### src/rtl/ram_arb_pkg.sv
// Shared types and default sizing for the two-requester RAM port arbiter.
package ram_arb_pkg;

  localparam int unsigned DATA_W        = 8;
  localparam int unsigned ADDR_W        = 11;
  localparam int unsigned PART_BOUNDARY = 1024;
  localparam int unsigned DEPTH         = 2 ** ADDR_W;

  typedef enum logic [1:0] {
    IDLE,
    ACCESS,
    RDWAIT,
    DONE
  } state_t;

  typedef enum logic {
    REQ_A = 1'b0,
    REQ_B = 1'b1
  } req_id_t;

endpackage

### src/rtl/rr_arb2.sv
// Combinational two-way round-robin picker: a lone requester wins, a tie goes
// to whichever requester was not granted last.
module rr_arb2
  import ram_arb_pkg::*;
(
  input  logic [1:0] req,
  input  req_id_t    last_gnt,
  output logic       gnt_valid,
  output req_id_t    gnt_id
);

  // Pick the winner from the current request pair and the previous grant.
  always_comb begin
    gnt_valid = |req;
    gnt_id    = REQ_A;
    case (req)
      2'b10:   gnt_id = REQ_B;
      2'b11:   gnt_id = (last_gnt == REQ_A) ? REQ_B : REQ_A;
      default: gnt_id = REQ_A;
    endcase
  end

endmodule

### src/rtl/ram_port_rr_arbiter.sv
// Shares one single-port sync-read RAM between requesters A and B. Each access
// runs a fixed IDLE -> ACCESS -> RDWAIT -> DONE sequence; out-of-partition
// accesses never reach the RAM and are acked with an error flag.
module ram_port_rr_arbiter #(
  parameter int unsigned DATA_W        = ram_arb_pkg::DATA_W,
  parameter int unsigned ADDR_W        = ram_arb_pkg::ADDR_W,
  parameter int unsigned PART_BOUNDARY = ram_arb_pkg::PART_BOUNDARY,
  parameter bit          PROT_EN       = 1'b1
) (
  input  logic              clk,
  input  logic              reset_n,
  input  logic              req_a,
  input  logic              req_b,
  input  logic              we_a,
  input  logic              we_b,
  input  logic [ADDR_W-1:0] addr_a,
  input  logic [ADDR_W-1:0] addr_b,
  input  logic [DATA_W-1:0] wdata_a,
  input  logic [DATA_W-1:0] wdata_b,
  output logic              ack_a,
  output logic              ack_b,
  output logic              err_a,
  output logic              err_b,
  output logic [DATA_W-1:0] rdata_a,
  output logic [DATA_W-1:0] rdata_b,
  output logic              mem_en,
  output logic              mem_we,
  output logic [ADDR_W-1:0] mem_addr,
  output logic [DATA_W-1:0] mem_wdata,
  input  logic [DATA_W-1:0] mem_rdata,
  output logic              busy
);

  import ram_arb_pkg::*;

  state_t            r_state, w_state_nxt;
  req_id_t           r_last_gnt, r_id, w_gnt_id;
  logic              w_gnt_valid;
  logic              r_we, r_err;

  logic              w_win_we, w_win_err, w_part_err, w_oob;
  logic [ADDR_W-1:0] w_win_addr;
  logic [DATA_W-1:0] w_win_wdata;
  logic [31:0]       w_addr_u;

  logic              r_mem_en, r_mem_we;
  logic [ADDR_W-1:0] r_mem_addr;
  logic [DATA_W-1:0] r_mem_wdata;
  logic              r_ack_a, r_ack_b, r_err_a, r_err_b, r_busy;
  logic [DATA_W-1:0] r_rdata_a, r_rdata_b;

  logic              w_mem_en_nxt, w_mem_we_nxt;
  logic              w_ack_a_nxt, w_ack_b_nxt, w_err_a_nxt, w_err_b_nxt;
  logic [DATA_W-1:0] w_rdata_nxt;

  rr_arb2 u_rr_arb2 (
    .req       ({req_b, req_a}),
    .last_gnt  (r_last_gnt),
    .gnt_valid (w_gnt_valid),
    .gnt_id    (w_gnt_id)
  );

  // Select the winner's command and decide whether it may touch the RAM.
  // Addresses beyond the physical RAM are rejected even with protection off.
  always_comb begin
    w_win_we    = (w_gnt_id == REQ_B) ? we_b    : we_a;
    w_win_addr  = (w_gnt_id == REQ_B) ? addr_b  : addr_a;
    w_win_wdata = (w_gnt_id == REQ_B) ? wdata_b : wdata_a;
    w_addr_u    = 32'(w_win_addr);
    w_oob       = (w_addr_u >= DEPTH);
    w_part_err  = 1'b0;
    if (PROT_EN) begin
      if (w_gnt_id == REQ_A) w_part_err = (w_addr_u >= PART_BOUNDARY);
      else                   w_part_err = (w_addr_u <  PART_BOUNDARY);
    end
    w_win_err = w_oob | w_part_err;
  end

  // State register.
  always_ff @(posedge clk or negedge reset_n) begin
    if (!reset_n) r_state <= IDLE;
    else          r_state <= w_state_nxt;
  end

  // Next-state: a grant starts the fixed four-cycle sequence.
  always_comb begin
    w_state_nxt = r_state;
    case (r_state)
      IDLE:    if (w_gnt_valid) w_state_nxt = ACCESS;
      ACCESS:  w_state_nxt = RDWAIT;
      RDWAIT:  w_state_nxt = DONE;
      DONE:    w_state_nxt = IDLE;
      default: w_state_nxt = IDLE;
    endcase
  end

  // Output decode: next values for the registered RAM strobes and responses.
  always_comb begin
    w_mem_en_nxt = 1'b0;
    w_mem_we_nxt = 1'b0;
    w_ack_a_nxt  = 1'b0;
    w_ack_b_nxt  = 1'b0;
    w_err_a_nxt  = 1'b0;
    w_err_b_nxt  = 1'b0;
    w_rdata_nxt  = '0;
    case (r_state)
      IDLE: begin
        if (w_gnt_valid && !w_win_err) begin
          w_mem_en_nxt = 1'b1;
          w_mem_we_nxt = w_win_we;
        end
      end
      RDWAIT: begin
        w_ack_a_nxt = (r_id == REQ_A);
        w_ack_b_nxt = (r_id == REQ_B);
        w_err_a_nxt = (r_id == REQ_A) && r_err;
        w_err_b_nxt = (r_id == REQ_B) && r_err;
        if (!r_we && !r_err) w_rdata_nxt = mem_rdata;
      end
      default: ;
    endcase
  end

  // Latch the granted command; RAM address/data hold their value between grants.
  always_ff @(posedge clk or negedge reset_n) begin
    if (!reset_n) begin
      r_last_gnt  <= REQ_B;
      r_id        <= REQ_A;
      r_we        <= 1'b0;
      r_err       <= 1'b0;
      r_mem_addr  <= '0;
      r_mem_wdata <= '0;
    end else if (r_state == IDLE && w_gnt_valid) begin
      r_last_gnt  <= w_gnt_id;
      r_id        <= w_gnt_id;
      r_we        <= w_win_we;
      r_err       <= w_win_err;
      r_mem_addr  <= w_win_addr;
      r_mem_wdata <= w_win_wdata;
    end
  end

  // Register RAM strobes, responses and busy so no output is combinational.
  always_ff @(posedge clk or negedge reset_n) begin
    if (!reset_n) begin
      r_mem_en  <= 1'b0;
      r_mem_we  <= 1'b0;
      r_ack_a   <= 1'b0;
      r_ack_b   <= 1'b0;
      r_err_a   <= 1'b0;
      r_err_b   <= 1'b0;
      r_rdata_a <= '0;
      r_rdata_b <= '0;
      r_busy    <= 1'b0;
    end else begin
      r_mem_en  <= w_mem_en_nxt;
      r_mem_we  <= w_mem_we_nxt;
      r_ack_a   <= w_ack_a_nxt;
      r_ack_b   <= w_ack_b_nxt;
      r_err_a   <= w_err_a_nxt;
      r_err_b   <= w_err_b_nxt;
      r_rdata_a <= w_ack_a_nxt ? w_rdata_nxt : '0;
      r_rdata_b <= w_ack_b_nxt ? w_rdata_nxt : '0;
      r_busy    <= (w_state_nxt != IDLE);
    end
  end

  assign mem_en    = r_mem_en;
  assign mem_we    = r_mem_we;
  assign mem_addr  = r_mem_addr;
  assign mem_wdata = r_mem_wdata;
  assign ack_a     = r_ack_a;
  assign ack_b     = r_ack_b;
  assign err_a     = r_err_a;
  assign err_b     = r_err_b;
  assign rdata_a   = r_rdata_a;
  assign rdata_b   = r_rdata_b;
  assign busy      = r_busy;

endmodule

### config.mk
export PLATFORM = asap7
export DESIGN_NAME = ram_port_rr_arbiter
export DESIGN_NICKNAME = d
export VERILOG_FILES = /design/src/rtl/ram_arb_pkg.sv /design/src/rtl/rr_arb2.sv /design/src/rtl/ram_port_rr_arbiter.sv
export SDC_FILE = /design/constraint.sdc
export NUM_CORES = 1
export LEC_CHECK = 0
export BUFFER_PORTS_ARGS = -buffer_cell BUFx2_ASAP7_75t_R
export CELL_PAD_IN_SITES_DETAIL_PLACEMENT = 0
export CELL_PAD_IN_SITES_GLOBAL_PLACEMENT = 1
export CORE_MARGIN = 2
export CORE_UTILIZATION = 39
export CORNER = BC
export CTS_CLUSTER_DIAMETER = 20
export DETAILED_ROUTE_END_ITERATION = 10
export PLACE_DENSITY_LB_ADDON = 0.1
export SETUP_SLACK_MARGIN = 5.0
export SLEW_MARGIN = 20
export SYNTH_ARGS = -nofsm -noshare
export SYNTH_HDL_FRONTEND = slang
export SYNTH_HIERARCHICAL = 1
export SYNTH_MINIMUM_KEEP_SIZE = 0
export SYNTH_SLANG_ARGS = --single-unit
### constraint.sdc
# times in ps, capacitances in fF
create_clock -name clk -period 190 [get_ports clk]
set_clock_uncertainty 10 [all_clocks]
set_input_delay 19 -clock clk [delete_from_list [all_inputs] [get_ports clk]]
set_output_delay 19 -clock clk [all_outputs]
set_load 2 [all_outputs]
==> results of run 1 <==
[flip-flops by register name (all words and copies together) (netlist names)]
register	cells
ack_b	1
rdata_b	8
mem_we	1
r_last_gnt	1
r_id	1
r_state	2
mem_en	1
err_a	1
mem_addr	11
mem_wdata	8
rdata_a	8
ack_a	1
r_we	1
busy	1
r_err	1
err_b	1
[timing repair]
action,in CTS,in global routing
hold endpoints to repair,66,4
gates resized for setup,0,0
hold buffers,78,5
setup buffers,0,1
setup endpoints to repair,0,1
[cell families (layout without fill, tap and decap cells)]
family | count (synthesis) | after routing | share of synthesized area
flip-flops | 48 | 48 | 0.545
AND/OR/NAND/NOR | 50 | 50 | 0.146
AO/OA/AOI/OAI | 47 | 47 | 0.166
XOR/XNOR | 1 | 1 | 0.00481
buffers and inverters | 85 | 262 | 0.137
other | 1 | 48 | 0.00131
[area by class of cell]
type / count / area (sq um) / area share
clock inverter: 3 / 0.262 / 0.00523
timing repair buffer: 185 / 13.7 / 0.274
inverter: 69 / 3.03 / 0.0604
tap: 66 / 1.92 / 0.0384
tie: 48 / 2.10 / 0.0418
clock buffer: 5 / 0.365 / 0.00727
sequential: 48 / 18.2 / 0.363
multi-input combinational: 98 / 10.6 / 0.210
[power breakdown]
part	leakage, uW	switching [uW]	internal, uW
registers	0.00537	121	512
logic	0.0175	353	328
clock network	0.000413	132	48.0
total	0.0233	606	888
[layer usage]
metal	up-vias	wire [microns]	GRT usage
M7	-	0	0
M6	0	0	0
M5	0	66	0.0274
M4	63	72	0.0241
M3	161	371	0.114
M2	1401	284	0.108
M1	1114	-	-
[worst register-to-register path: cells and delay by family, from the launching register on]
| kind | cells | stage delay (ps) |
|---|---|---|
| buffers and inverters | 4 | 60 |
| DFF | 1 | 51 |
| and+or+nand+nor | 1 | 20 |
| AOI/OAI and AO/OA | 2 | 29 |
[cell usage in the layout (no fill, tap or decap)]
cell | synthesis | layout
NOR2x1 | 1 | 1
BUFx6f | 4 | 2
BUFx2 | 6 | 181
DFFASRHQNx1 | 48 | 48
TIEHIx1 | 1 | 48
AO21x1 | 1 | 1
BUFx3 | 6 | 7
XOR2x2 | 1 | 1
INVx1 | 68 | 68
OR2x2 | 1 | 1
OAI21x1 | 2 | 2
AND4x1 | 16 | 16
INVx5 | 0 | 1
NAND3x1 | 1 | 1
AOI21x1 | 21 | 21
OA21x2 | 2 | 2
AND2x2 | 3 | 3
INVx4 | 0 | 1
OA211x2 | 20 | 20
AND3x1 | 4 | 4
INVx3 | 0 | 1
INVx2 | 1 | 1
NOR3x1 | 1 | 1
AND3x4 | 1 | 1
NAND2x1 | 22 | 22
OA31x2 | 1 | 1
[stage by stage]
stage	cell area, sq um	instances	power [uW]	setup slack [ps]	util
6_report	50.2	522	1490	13.4	0.613
2_1_floorplan	35.4	279	1130	23.6	-
4_1_cts	49.7	516	1500	10.9	0.608
3_5_place_dp	43.4	430	1290	23.6	0.531
3_3_place_gp	43.4	430	1280	23.8	0.531
5_1_grt	50.2	522	1560	6.56	0.613
[how the worst min path moves through the flow]
stage | start | end | slack, ps | depth (start not counted)
after CTS | addr_b[5] | mem_addr[5] | 0.04 | 5
after floorplan | reset_n | r_last_gnt | -17 | 0
final | addr_b[4] | mem_addr[4] | 1 | 5
after global placement | reset_n | rdata_a[0] | 17 | 1
after detailed placement | reset_n | rdata_a[0] | 17 | 1
after global routing | wdata_a[0] | mem_wdata[0] | 0.2 | 5
==> impl_metrics.toml, run 1 <==
[placed_design]
portBuffers = 93
gp_congestion = 0.535
hpwl_microns = 607

[critical_path]
crit_cells = 7
worst-path-max-fanout = 7
cp_slowest_stage_delay_ps = 51
cpMaxStageDelayCell = "DFFASRHQNx1"
rrSetupSlack_ps = 13
cp_num_buf_inv = 4
cp_cell_sequence = "INVx1 > AOI21x1 > BUFx3 > INVx1 > AND3x1 > OA21x2 > BUFx2"
endpoint_kind = "flip-flop"
endpoint = "mem_we"
r2r-end = "mem_we"
path_class = "reg -> reg"
crit_start = "r_last_gnt"
r2r-start = "r_last_gnt"
cp_data_arrival_time_ps = 200
critPathLaunchType = "flip-flop"
r2r_cells = 7
cpMostUsedCell = "INVx1"
critical_path.top_delay_family = "buffers and inverters"
crit_required_ps = 214

[cells_and_area]
nets = 507
n_antenna_cell = 0
nFillCells = 494
drive_gt1_frac = 0.489
syn_to_final_growth_pct = 50.3

[yosys]
synth.distinct_cells = 23
syn_area_sq_um = 33.4
synth_cells = 232
synth_top_area_frac = 0.545
ys_top_cells_by_area = "DFFASRHQNx1 55%, INVx1 8.9%, AOI21x1 7.3%"
ys_warn_count = 33
async_flop_share = 1.00
synth_most_common_cell = "INVx1"
ys_seq_elements = 48
syn_avg_cell_area_sq_um = 0.144
synth_top_flop_cell = "DFFASRHQNx1"
yosys-top-cells-count = "68 x INVx1, 48 x DFFASRHQNx1, 22 x NAND2x1"
yosysSeqAreaShare = 0.545
synth_area_leader_cell = "DFFASRHQNx1"

[clock_network]
htree_levels = 2
cts_buffers = 5
cts-root-buf = "BUFx2"
cts_tree = "built"
clkTransAtPathRegs_ps = 34
clock_path_buffers = 2
worstSkewPairLatency_ps = 43
cts.sinks = 48

[global_routing]
track_usage = 0.0559
grt_max_degree = 25
grt_pass1_wl_microns = 1310
grt.overflow.total = 0
grt_pass1_vias = 2752

[routing]
routedWlPerCell_microns = 1.52
avgViaCountPerCell = 5.25
wl_microns = 795
via_count = 2739
postRouteAntennaNets = 0
drc = 0
drtIter0Drc = 25
first_pass_iters = 3

[timing]
drv_slew = 0
hold_viol = 0
worst_pin_slew_ps = 90.3
holdWs_ps = 1.13
fin_crit_sh = 0.930
relSlewSlack = 0.718
fin_tns_setup_ps = 0
max_freq_mhz = 5660
period_needed_ps = 177
rsz0062_at_grt = "no"
setup_viol = 0

[floorplanning]
die_w_microns = 13.3
pin_count = 94
rows = 33
die_area_sq_um = 176
fp.dieH_microns = 13.3
core-area_sq_um = 81.8
start_util = 0.408

[flow_run]
drv_cap = 0

[pwr]
p_per_area_mw_per_mm2 = 29800
ir_worst_vdd_mv = 6.43
p_leak_uw = 0.0233

[run_status]
outcome = "complete, no violations"

[hold_path]
holdCritPathClass = "in -> reg"
Note: power is estimated with default switching activity, not from simulation.
==> inputs of run 2 (changes only) <==
--- a/config.mk
+++ b/config.mk
@@ -6,14 +6,12 @@
 export NUM_CORES = 1
 export LEC_CHECK = 0
 export BUFFER_PORTS_ARGS = -buffer_cell BUFx2_ASAP7_75t_R
-export CELL_PAD_IN_SITES_DETAIL_PLACEMENT = 0
-export CELL_PAD_IN_SITES_GLOBAL_PLACEMENT = 1
 export CORE_MARGIN = 2
-export CORE_UTILIZATION = 39
+export CORE_UTILIZATION = 50
 export CORNER = BC
 export CTS_CLUSTER_DIAMETER = 20
 export DETAILED_ROUTE_END_ITERATION = 10
-export PLACE_DENSITY_LB_ADDON = 0.1
+export PLACE_DENSITY = 0.8
 export SETUP_SLACK_MARGIN = 5.0
 export SLEW_MARGIN = 20
 export SYNTH_ARGS = -nofsm -noshare
==> impl_metrics.toml, run 2 (synthesis gave the netlist of run 1 again) <==
[run_status]
outcome = "complete, no violations"

[timing]
drv_slew = 0
fin_crit_sh = 0.942
max_freq_mhz = 5590
fin_ws_ps = 11.0
relSlewSlack = 0.720
hold_viol = 0
period_needed_ps = 179
rsz0062_at_grt = "no"
fin_tns_setup_ps = 0
worst_pin_slew_ps = 89.5
setup_viol = 0

[cells_and_area]
stdcell_count = 513
final_common_cell = "BUFx2"
largest_reg_flops = 11
syn_to_final_growth_pct = 49.5
drive_gt1_frac = 0.488
nets = 506
n_antenna_cell = 0
final_cell_mix = "179 x BUFx2, 68 x INVx1, 48 x DFFASRHQNx1, 48 x TIEHIx1, 22 x NAND2x1"

[clock_network]
worstSkewPairLatency_ps = 41
htree_levels = 2
cts_tree = "built"
cts_buffers = 5
clock_path_buffers = 2
cts_resized = 0
cts.sinks = 48
clkTransAtPathRegs_ps = 32
cts-root-buf = "BUFx2"

[floorplanning]
rows = 29
fp.dieH_microns = 12.2
pin_count = 94
core-area_sq_um = 63.4
die_w_microns = 12.2
start_util = 0.526
die_area_sq_um = 148

[critical_path]
cp_data_arrival_time_ps = 196
endpoint_kind = "flip-flop"
cp_cell_sequence = "INVx1 > AOI21x1 > BUFx6f > NAND2x1 > OA211x2 > AOI21x1"
critPathLaunchType = "flip-flop"
cpMaxStageDelayCell = "DFFASRHQNx1"
crit_required_ps = 207
cpMostUsedCell = "AOI21x1"
cp_slowest_stage_delay_ps = 50
critical_path.top_delay_family = "compound AO/OA/AOI/OAI gates"
path_class = "reg -> reg"
worst-path-max-fanout = 21
cp_num_buf_inv = 2

[routing]
wl_microns = 849
avgViaCountPerCell = 5.56
drtIter0Drc = 72
first_pass_iters = 4
routedWlPerCell_microns = 1.65
postRouteAntennaNets = 0
drc = 0
via_count = 2852

[global_routing]
grt.overflow.total = 0
grt_pass1_vias = 2762
grt_pass1_wl_microns = 1360
grt_max_degree = 34
track_usage = 0.0697

[placed_design]
placed_cells_incl_taps = 420
portBuffers = 93
gp_congestion = 0.531
hpwl_microns = 588
post-place-ws_ps = 16.0

[pwr]
p_per_area_mw_per_mm2 = 30000
ir_worst_vdd_mv = 7.35
p_leak_uw = 0.0235

[flow_run]
drv_cap = 0

[hold_path]
holdCritPathClass = "in -> reg"
==> run 2: timing repair <==
action | CTS | global route
setup buffers | 0 | 4
hold endpoints to repair | 55 | 3
hold buffers | 79 | 2
endpoints found under the setup margin | 0 | 15
==> run 2: final timing paths <==
check	start	to	slack, ps	cells past startpoint
worst max-delay path	r_last_gnt	mem_addr[2]	11	6
worst min-delay path	addr_a[7]	mem_addr[7]	2	5
worst max register to register	r_last_gnt	mem_addr[2]	11	6
worst min register to register	r_last_gnt	r_last_gnt	29	1
max in group asynchronous	reset_n	r_last_gnt	120	5
min in group asynchronous	reset_n	mem_wdata[2]	11	5
==> run 2: tightest hold or removal path: stages <==
cell	delay [ps]
BUFx2	10
BUFx2	12
INVx1	4
OA211x2	17
AOI21x1	6
==> run 2: routing by layer <==
metal  GRT usage  wire length, microns  vias up
M4        0.0311                   106       56
M1             -                     -     1112
M2         0.123                   243     1472
M6             0                     0        0
M7             0                     0        -
M5        0.0417                    77        0
M3         0.146                   422      212
==> run 2: cell type report <==
class | instances | area [sq um]
tie cells | 48 | 2.10
multi-input cells | 98 | 10.6
clock inverters | 3 | 0.219
clock buffers | 5 | 0.365
flip-flops and latches | 48 | 18.2
repair buffers | 184 | 13.7
well taps | 58 | 1.69
fillers | 285 | 13.5
inverters | 69 | 3.03
==> run 2: through the flow <==
| stage | power (uW) | hold WS (ps) | cell area (sq um) | util |
|---|---|---|---|---|
| 5_1_grt | 1560 | 0.519 | 49.9 | 0.787 |
| 3_5_place_dp | 1280 | 15.7 | 43.1 | 0.679 |
| 2_1_floorplan | 1130 | -16.8 | 35.4 | - |
| 4_1_cts | 1480 | 0.934 | 49.4 | 0.779 |
| 6_report | 1500 | 2.00 | 49.9 | 0.787 |
| 3_3_place_gp | 1270 | 15.7 | 43.1 | 0.679 |
==> run 2: report_power, final <==
| group | leakage [uW] | internal [uW] | switching (uW) |
|---|---|---|---|
| combinational | 0.0177 | 336 | 349 |
| sequential | 0.00537 | 512 | 130 |
| clock | 0.000364 | 45.4 | 125 |
